File: config.mk
export PLATFORM = ihp-sg13g2
export DESIGN_NAME = huff_prob_sorter
export DESIGN_NICKNAME = d
export VERILOG_FILES = /design/src/rtl/huff_prob_sorter.sv
export SDC_FILE = /design/constraint.sdc
export NUM_CORES = 1
export LEC_CHECK = 0
export CAP_MARGIN = 15
export CORE_ASPECT_RATIO = 0.6
export CORE_UTILIZATION = 40
export DETAILED_ROUTE_END_ITERATION = 6
export DONT_BUFFER_PORTS = 1
export PLACE_DENSITY = 0.64
export SKIP_CTS_REPAIR_TIMING = 1
export SYNTH_ARGS = -nofsm -noshare
export SYNTH_HDL_FRONTEND = slang
export SYNTH_SLANG_ARGS = --single-unit
File: constraint.sdc
create_clock -name clock -period 3.1 [get_ports clock]
set_input_delay 0.775 -clock clock [delete_from_list [all_inputs] [get_ports clock]]
set_output_delay 0.775 -clock clock [all_outputs]
set_load 0.005 [all_outputs]
File: src/rtl/huff_prob_sorter.sv
// Stable descending sorter of (symbol, probability) pairs using an odd-even transposition
// network, one pass per cycle. Optional macro SORT_EARLY_EXIT_EN enables early termination.
module huff_prob_sorter #(
    parameter int unsigned DEPTH  = 8,
    parameter int unsigned SYM_W  = 8,
    parameter int unsigned PROB_W = 8
) (
    input  logic                       clock,
    input  logic                       rstn,
    input  logic                       in_valid,
    output logic                       in_ready,
    input  logic [DEPTH*SYM_W-1:0]     in_sym,
    input  logic [DEPTH*PROB_W-1:0]    in_prob,
    output logic                       out_valid,
    input  logic                       out_ready,
    output logic [DEPTH*SYM_W-1:0]     out_sym,
    output logic [DEPTH*PROB_W-1:0]    out_prob,
    output logic [$clog2(DEPTH+1)-1:0] out_nz
`ifdef SORT_EARLY_EXIT_EN
    ,
    output logic [$clog2(DEPTH+1)-1:0] out_passes
`endif
);

    localparam int unsigned CntW = $clog2(DEPTH + 1);

    typedef enum logic [1:0] {StIdle, StSort, StDone} state_e;

    state_e                state_q, state_d;
    logic                  init_q;
    logic [CntW-1:0]       pass_q;
    logic [CntW-1:0]       nz_q;
    logic [SYM_W-1:0]      sym_q  [DEPTH];
    logic [PROB_W-1:0]     prob_q [DEPTH];
    logic [SYM_W-1:0]      sort_sym  [DEPTH];
    logic [PROB_W-1:0]     sort_prob [DEPTH];
    logic [CntW-1:0]       nz_cnt;
    logic                  accept;
    logic                  do_pass;
    logic                  early_stop;
`ifdef SORT_EARLY_EXIT_EN
    logic                  swapped;
    logic [1:0]            sw_q;
`endif

    // One transposition pass; pairs are disjoint so every compare reads the current registers.
    always_comb begin
        sort_sym  = sym_q;
        sort_prob = prob_q;
`ifdef SORT_EARLY_EXIT_EN
        swapped   = 1'b0;
`endif
        for (int i = 0; i < DEPTH - 1; i++) begin
            if (((i % 2) == 1) == pass_q[0] && prob_q[i] < prob_q[i+1]) begin
                sort_sym[i]    = sym_q[i+1];
                sort_sym[i+1]  = sym_q[i];
                sort_prob[i]   = prob_q[i+1];
                sort_prob[i+1] = prob_q[i];
`ifdef SORT_EARLY_EXIT_EN
                swapped        = 1'b1;
`endif
            end
        end
    end

    always_comb begin
        nz_cnt = '0;
        for (int i = 0; i < DEPTH; i++) begin
            if (in_prob[i*PROB_W +: PROB_W] != '0) begin
                nz_cnt = nz_cnt + CntW'(1);
            end
        end
    end

`ifdef SORT_EARLY_EXIT_EN
    // sw_q is preset on accept, so it only reads clear after two real no-swap passes.
    assign early_stop = (sw_q == 2'b00);
`else
    assign early_stop = 1'b0;
`endif

    always_comb begin
        state_d   = state_q;
        in_ready  = 1'b0;
        out_valid = 1'b0;
        accept    = 1'b0;
        do_pass   = 1'b0;
        unique case (state_q)
            StIdle: begin
                in_ready = init_q;
                if (in_valid && init_q) begin
                    accept  = 1'b1;
                    state_d = StSort;
                end
            end
            StSort: begin
                if (pass_q == CntW'(DEPTH) || early_stop) begin
                    state_d = StDone;
                end else begin
                    do_pass = 1'b1;
                end
            end
            StDone: begin
                out_valid = 1'b1;
                // Consuming a result and accepting the next vector may share one edge.
                in_ready  = out_ready;
                if (out_ready) begin
                    if (in_valid) begin
                        accept  = 1'b1;
                        state_d = StSort;
                    end else begin
                        state_d = StIdle;
                    end
                end
            end
            default: state_d = StIdle;
        endcase
    end

    always_ff @(posedge clock or negedge rstn) begin
        if (!rstn) begin
            state_q <= StIdle;
            init_q  <= 1'b0;
            pass_q  <= '0;
            nz_q    <= '0;
            for (int i = 0; i < DEPTH; i++) begin
                sym_q[i]  <= '0;
                prob_q[i] <= '0;
            end
`ifdef SORT_EARLY_EXIT_EN
            sw_q    <= 2'b00;
`endif
        end else begin
            state_q <= state_d;
            init_q  <= 1'b1;
            if (accept) begin
                pass_q <= '0;
                nz_q   <= nz_cnt;
                for (int i = 0; i < DEPTH; i++) begin
                    sym_q[i]  <= in_sym[i*SYM_W +: SYM_W];
                    prob_q[i] <= in_prob[i*PROB_W +: PROB_W];
                end
`ifdef SORT_EARLY_EXIT_EN
                sw_q   <= 2'b11;
`endif
            end else if (do_pass) begin
                pass_q <= pass_q + CntW'(1);
                sym_q  <= sort_sym;
                prob_q <= sort_prob;
`ifdef SORT_EARLY_EXIT_EN
                sw_q   <= {sw_q[0], swapped};
`endif
            end
        end
    end

    always_comb begin
        for (int i = 0; i < DEPTH; i++) begin
            out_sym[i*SYM_W +: SYM_W]    = sym_q[i];
            out_prob[i*PROB_W +: PROB_W] = prob_q[i];
        end
    end

    assign out_nz = nz_q;
`ifdef SORT_EARLY_EXIT_EN
    assign out_passes = pass_q;
`endif

endmodule
# [Word-level counts from Yosys, hierarchy flattened]
# Index checks and enable logic that the tools add are counted.
[op_classes] n_eq_ne=6 bitwise_logic=1 reduce_logical=35 order_cmp=7 mux=41 addsub=8
[ops] op="2-to-1 mux 64 bit" n=4
[ops] op="2-to-1 mux 16 bit" n=14
[ops] op="nonzero test 8 bit" n=8
[ops] op="less-than comparator 8 bit" n=7
[ops] op="2-to-1 mux 4 bit" n=9
[ops] op="adder 4 x 1 -> 4 bit, second input constant" n=8
[ops] op="nonzero test 3 bit" n=6
[ops] op="AND reduction 2 bit" n=8
[ops] op="logical AND 1 bit" n=8
[ops] op="2-to-1 mux 1 bit" n=8
[ops] op="2-to-1 mux 2 bit" n=3
[ops] op="!= test 2 bit, second input constant" n=3
[ops] op="case mux 2 bit (3 select lines)" n=1
[ops] op="nonzero test 2 bit" n=3
[ops] op="equality test 4 bit, second input constant" n=1
[ops] op="case mux 1 bit (2 select lines)" n=2
[ops] op="AND reduction 3 bit" n=1
[ops] op="equality test 2 x 1 -> 1 bit, second input constant" n=1
[ops] op="equality test 2 bit, second input constant" n=1
[ops] op="logical NOT 2 bit" n=1
[ops] op="inverter 1 bit" n=1
[totals] regBits=139 out_inout_bits=134 elab_cells=118

# [Depth between registers and ports, before layout]
[depth] depth_word=16 mapped_depth=14 ltp_nobuf=9

# [Worst setup path after synthesis]
# Ideal clock, no wire load.
[synth_path] kind="input port to flip-flop" start="input in_prob[18]" end="register nz_q[2] (netlist: out_nz[2])" setup_slack_ns=1.053 path_stages=9 path_buffers=0 setup_ns=0.128 arrival_ns=1.919 path_cell_list="nor4_2 > nand2_2 > xnor2_1 > xnor2_1 > xnor2_1 > xnor2_1 > nand3_1 > xnor2_1 > o21ai_1"
[synth_via] elab_chain_cells=12
[synth_lines] element="start, declared" line="13" rtl="input logic [DEPTH*PROB_W-1:0] in_prob,"
[synth_lines] element="nonzero test 8 bit *" line="69" rtl="if (in_prob[i*PROB_W +: PROB_W] != '0) begin"
[synth_lines] element="2-to-1 mux 4 bit *" line="69"
[synth_lines] element="adder 4 x 1 -> 4 bit" line="70" rtl="nz_cnt = nz_cnt + CntW'(1);"
[synth_lines] element="2-to-1 mux 4 bit *" line="69"
[synth_lines] element="adder 4 x 1 -> 4 bit" line="70"
[synth_lines] element="2-to-1 mux 4 bit *" line="69"
[synth_lines] element="adder 4 x 1 -> 4 bit" line="70"
[synth_lines] element="2-to-1 mux 4 bit *" line="69"
[synth_lines] element="adder 4 x 1 -> 4 bit" line="70"
[synth_lines] element="2-to-1 mux 4 bit *" line="69"
[synth_lines] element="adder 4 x 1 -> 4 bit" line="70"
[synth_lines] element="2-to-1 mux 4 bit *" line="69"
[synth_lines] element="end signal, assigned" line="138" rtl="nz_q <= nz_cnt;"
[synth_lines] element="end, declared" line="32" rtl="logic [CntW-1:0] nz_q;"
# Mark *: on every way between the ends. The rest lies on a longest branch, timed or not.
# A chain may end at the register's enable or synchronous reset.

# [Final worst setup path]
[layout_path] start="register prob_q (netlist bit out_prob[32])" end="register sym_q (netlist bit out_sym[33])"
[layout_via] elab_chain_cells=5 word_cells_on_any_way=9
[layout_lines] element="start, declared" line="34" rtl="logic [PROB_W-1:0] prob_q [DEPTH];"
[layout_lines] element="start signal, assigned by index" line="141" rtl="prob_q[i] <= in_prob[i*PROB_W +: PROB_W];"
[layout_lines] element="start signal, assigned" line="149" rtl="prob_q <= sort_prob;"
[layout_lines] element="less-than comparator 8 bit" line="54" rtl="if (((i % 2) == 1) == pass_q[0] && prob_q[i] < prob_q[i+1]) begin"
[layout_lines] element="logical AND 1 bit" line="54"
[layout_lines] element="2-to-1 mux 16 bit" line="54"
[layout_lines] element="2-to-1 mux 64 bit" line="146" rtl="end else if (do_pass) begin"
[layout_lines] element="2-to-1 mux 64 bit" line="136" rtl="if (accept) begin"
[layout_lines] element="end signal, assigned by index" line="140" rtl="sym_q[i] <= in_sym[i*SYM_W +: SYM_W];"
[layout_lines] element="end signal, assigned" line="148" rtl="sym_q <= sort_sym;"
[layout_lines] element="end, declared" line="33" rtl="logic [SYM_W-1:0] sym_q [DEPTH];"
# Several ways; a longest one is shown, not always the timed one. The select of a mux whose other input is x is not followed.

==> impl_metrics.yaml <==
synth:
  synth_cells: 1062
  synthTopCellsByCount: "dfrbpq_1 (139), mux2_1 (134), o21ai_1 (103)"
  synth.most_common_cell: "dfrbpq_1"
  synthFlopType: "dfrbpq_1"
  synthDistinctLibCells: 34
  synth_seq_area_share_pct: 40.7
  ys_ff_latch: 139
  yosysWarnings: 1
  synth_area_mm2: 0.0167
  avgSynthCellArea_um2: 15.8
  syn_nets: 1194
  synth.area.top_cells: "dfrbpq_1 (41%), mux2_1 (15%), o21ai_1 (5.6%)"
  yosys.area.top_type: "dfrbpq_1"
  post-synth-top-area-fraction_pct: 40.7
global_route:
  grt_usage_pct: 10.1
  grt_pass1_vias: 8302
  grt-ovfl-total: 0
  antenna_found_initial: 0
  grt_pass1_wl_um: 65400
  grt_max_degree: 140
clock_network:
  numCtsBuffers: 49
  root_buffer: "buf_8"
  cts_sinks: 139
  insertion_delay_ns: 0.37
  clock_path_buffers: 3
  cts_tree: "done"
  htreeDepth: 5
  clk_pin_slew_worst_paths_ns: 0.03
cells_and_area:
  design_area_mm2: 0.0179
  antennaDiodeCount: 0
  final_util_pct: 43.8
  syn_to_final_growth_pct: 6.95
  final_nets: 1234
  drive_above_1_share_pct: 6.39
routing:
  drt-metal2-wl_um: 21700
  wl_metal3_um: 21800
  dr.first_iter.drc_count: 460
  drt-pass1-iter-count: 5
  viasPerCell: 7.22
  dr_total_vias: 8021
  drc: 0
  dr_wl_metal4_um: 1330
  wl_um: 44900
  post_drt_wl_per_cell_um: 40.5
  postRouteAntennaNets: 0
floorplan:
  start_util_pct: 41.0
  die_h_um: 193
  core_mm2: 0.0408
  die_x_um: 299
  std_cell_rows: 41
  die_area_mm2: 0.0578
  num_tap_cells: 0
  num_io_pins: 266
placed_design:
  io_buffers: 0
  place_congestion: 0.624
  hpwl_um: 35500
  postPlaceCellArea_mm2: 0.0163
setup_path:
  arrival_ns: 2.66
  crit_path_top_delay_cell: "nor3_1"
  rrSetupSlack_ns: 0.69
  path_common_cell: "buf_1"
  slowest_delay_ns: 0.41
  cp.required_ns: 3.35
  crit_path_start_kind: "register"
  critPathTopFamily: "simple AND/OR/NAND/NOR gates"
  critPathKind: "reg2reg"
  path_buf_inv: 3
  cp_max_fo: 8
  end_kind: "register"
  crit_path_cell_trace: "nor2b_1 > a221oi_1 > nor3_1 > a21o_1 > a221oi_1 > nor3_1 > buf_1 > buf_1 > buf_1 > a22oi_1 > a21oi_1 > mux2_1"
sta:
  fin_crit_sh_pct: 77.7
  hold_violations: 0
  finClkSkew_ns: 0.00685
  max_slew_margin_pct: 79.0
  tns_ns: 0
  slew_violations: 0
  finalCriticalPeriod_ns: 2.41
  tightest_slew_ns: 0.527
  hold_ws_ns: 0.298
  drv_fanout: 1
  rsz0062_at_grt: "false"
  max_freq_mhz: 415
  setup_violations: 0
power:
  p_int_mw: 6.85
  powerDensity_mw_per_mm2: 564
  total_leakage_power_nw: 1550
  p_clk_share_pct: 22.0
  worst_ir_drop_vdd_mv: 6.53
  power_frac_comb_pct: 36.9
  power.net_switching_mw: 3.24
  power_mw: 10.1
  seq_power_share_pct: 41.1
  sw_frac_of_total_pct: 32.1
hold_path:
  hold_path_class: "reg2reg"
job:
  drv_cap: 0
status:
  status: "finished with violations"
  violations: "max-fanout violations"
==> flip-flops by register name, indices dropped and copies added, names as in the netlist <==
signal / count
state_q: 2
init_q: 1
out_nz: 4
out_sym: 64
out_prob: 64
pass_q: 4
==> worst register-to-register path, stage by stage, from the launching register on <==
cell and delay (ns):
dfrbpq_1 0.28, nor2b_1 0.15, a221oi_1 0.11, nor3_1 0.16
a21o_1 0.12, a221oi_1 0.11, nor3_1 0.41, buf_1 0.28
buf_1 0.17, buf_1 0.19, a22oi_1 0.11, a21oi_1 0.09
mux2_1 0.10
==> final timing paths <==
path,startpoint,endpoint,cells past startpoint
setup reg to reg,out_prob[32],out_sym[33],12
hold reg to reg,out_nz[1],out_nz[1],2
max in group asynchronous,rstn,out_nz[0],0
min in group asynchronous,rstn,out_sym[58],0
hold / removal,out_nz[1],out_nz[1],2
setup / recovery,out_prob[32],out_sym[33],12
==> cells by family (layout without fill, tap and decap cells) <==
family | Yosys count | in the layout | share of synthesized area (%)
DFF | 139 | 139 | 40.7
muxes | 134 | 134 | 14.5
and+or+nand+nor | 310 | 310 | 16.8
other | 1 | 1 | 0.0434
AOI/OAI and AO/OA | 297 | 297 | 18.3
buffers and inverters | 169 | 218 | 8.54
xor gates and xnor gates | 12 | 12 | 1.04
==> through the flow <==
stage | setup slack [ns] | instances
after global routing | 0.462 | 1111
after CTS | 0.722 | 1111
after global placement | 0.483 | 1051
after floorplan | 1.05 | 1062
final | 0.691 | 1111
after detailed placement | 0.454 | 1051
==> power by group through the flow <==
stage               Combinational [mW]  Sequential [mW]  Clock [mW]
finish                            3.73             4.15        2.22
floorplan                         3.40             3.80           0
detailed placement                3.70             4.19           0
global route                      4.11             4.26        2.34
CTS                               3.71             4.18        2.24
global placement                  3.63             4.19           0
==> layer usage <==
layer   GRT usage (%)  part of all wire [%]  up-vias
Metal2           22.9                    48     3831
Metal3           17.7                    49      213
Metal1              -                     -     3973
Metal4          0.236                   3.0        4
Metal5              0                 0.053        -
==> placed cells by master, fill, tap and decap left out, types with 12 or more instances in the layout <==
| master | count |
|---|---|
| nand3_1 | 18 |
| a21o_1 | 12 |
| buf_8 | 33 |
| a22oi_1 | 71 |
| nor3_1 | 14 |
| inv_1 | 81 |
| nor2_1 | 62 |
| a21oi_1 | 75 |
| buf_16 | 16 |
| a221oi_1 | 36 |
| buf_1 | 83 |
| o21ai_1 | 103 |
| dfrbpq_1 | 139 |
| nand2b_1 | 31 |
| nor2b_1 | 34 |
| and3_1 | 16 |
| mux2_1 | 134 |
| and2_1 | 35 |
| nand2_1 | 60 |
==> area by class of cell <==
cell class,instances,area [µm²]
sequential,139,6810
timing repair buffer,87,639
clock inverter,11,59.9
tie,1,7.26
fill,2410,23000
multi-input combinational,753,8480
inverter,71,388
clock buffer,49,1500
Note: power is estimated with default switching activity, not from simulation.
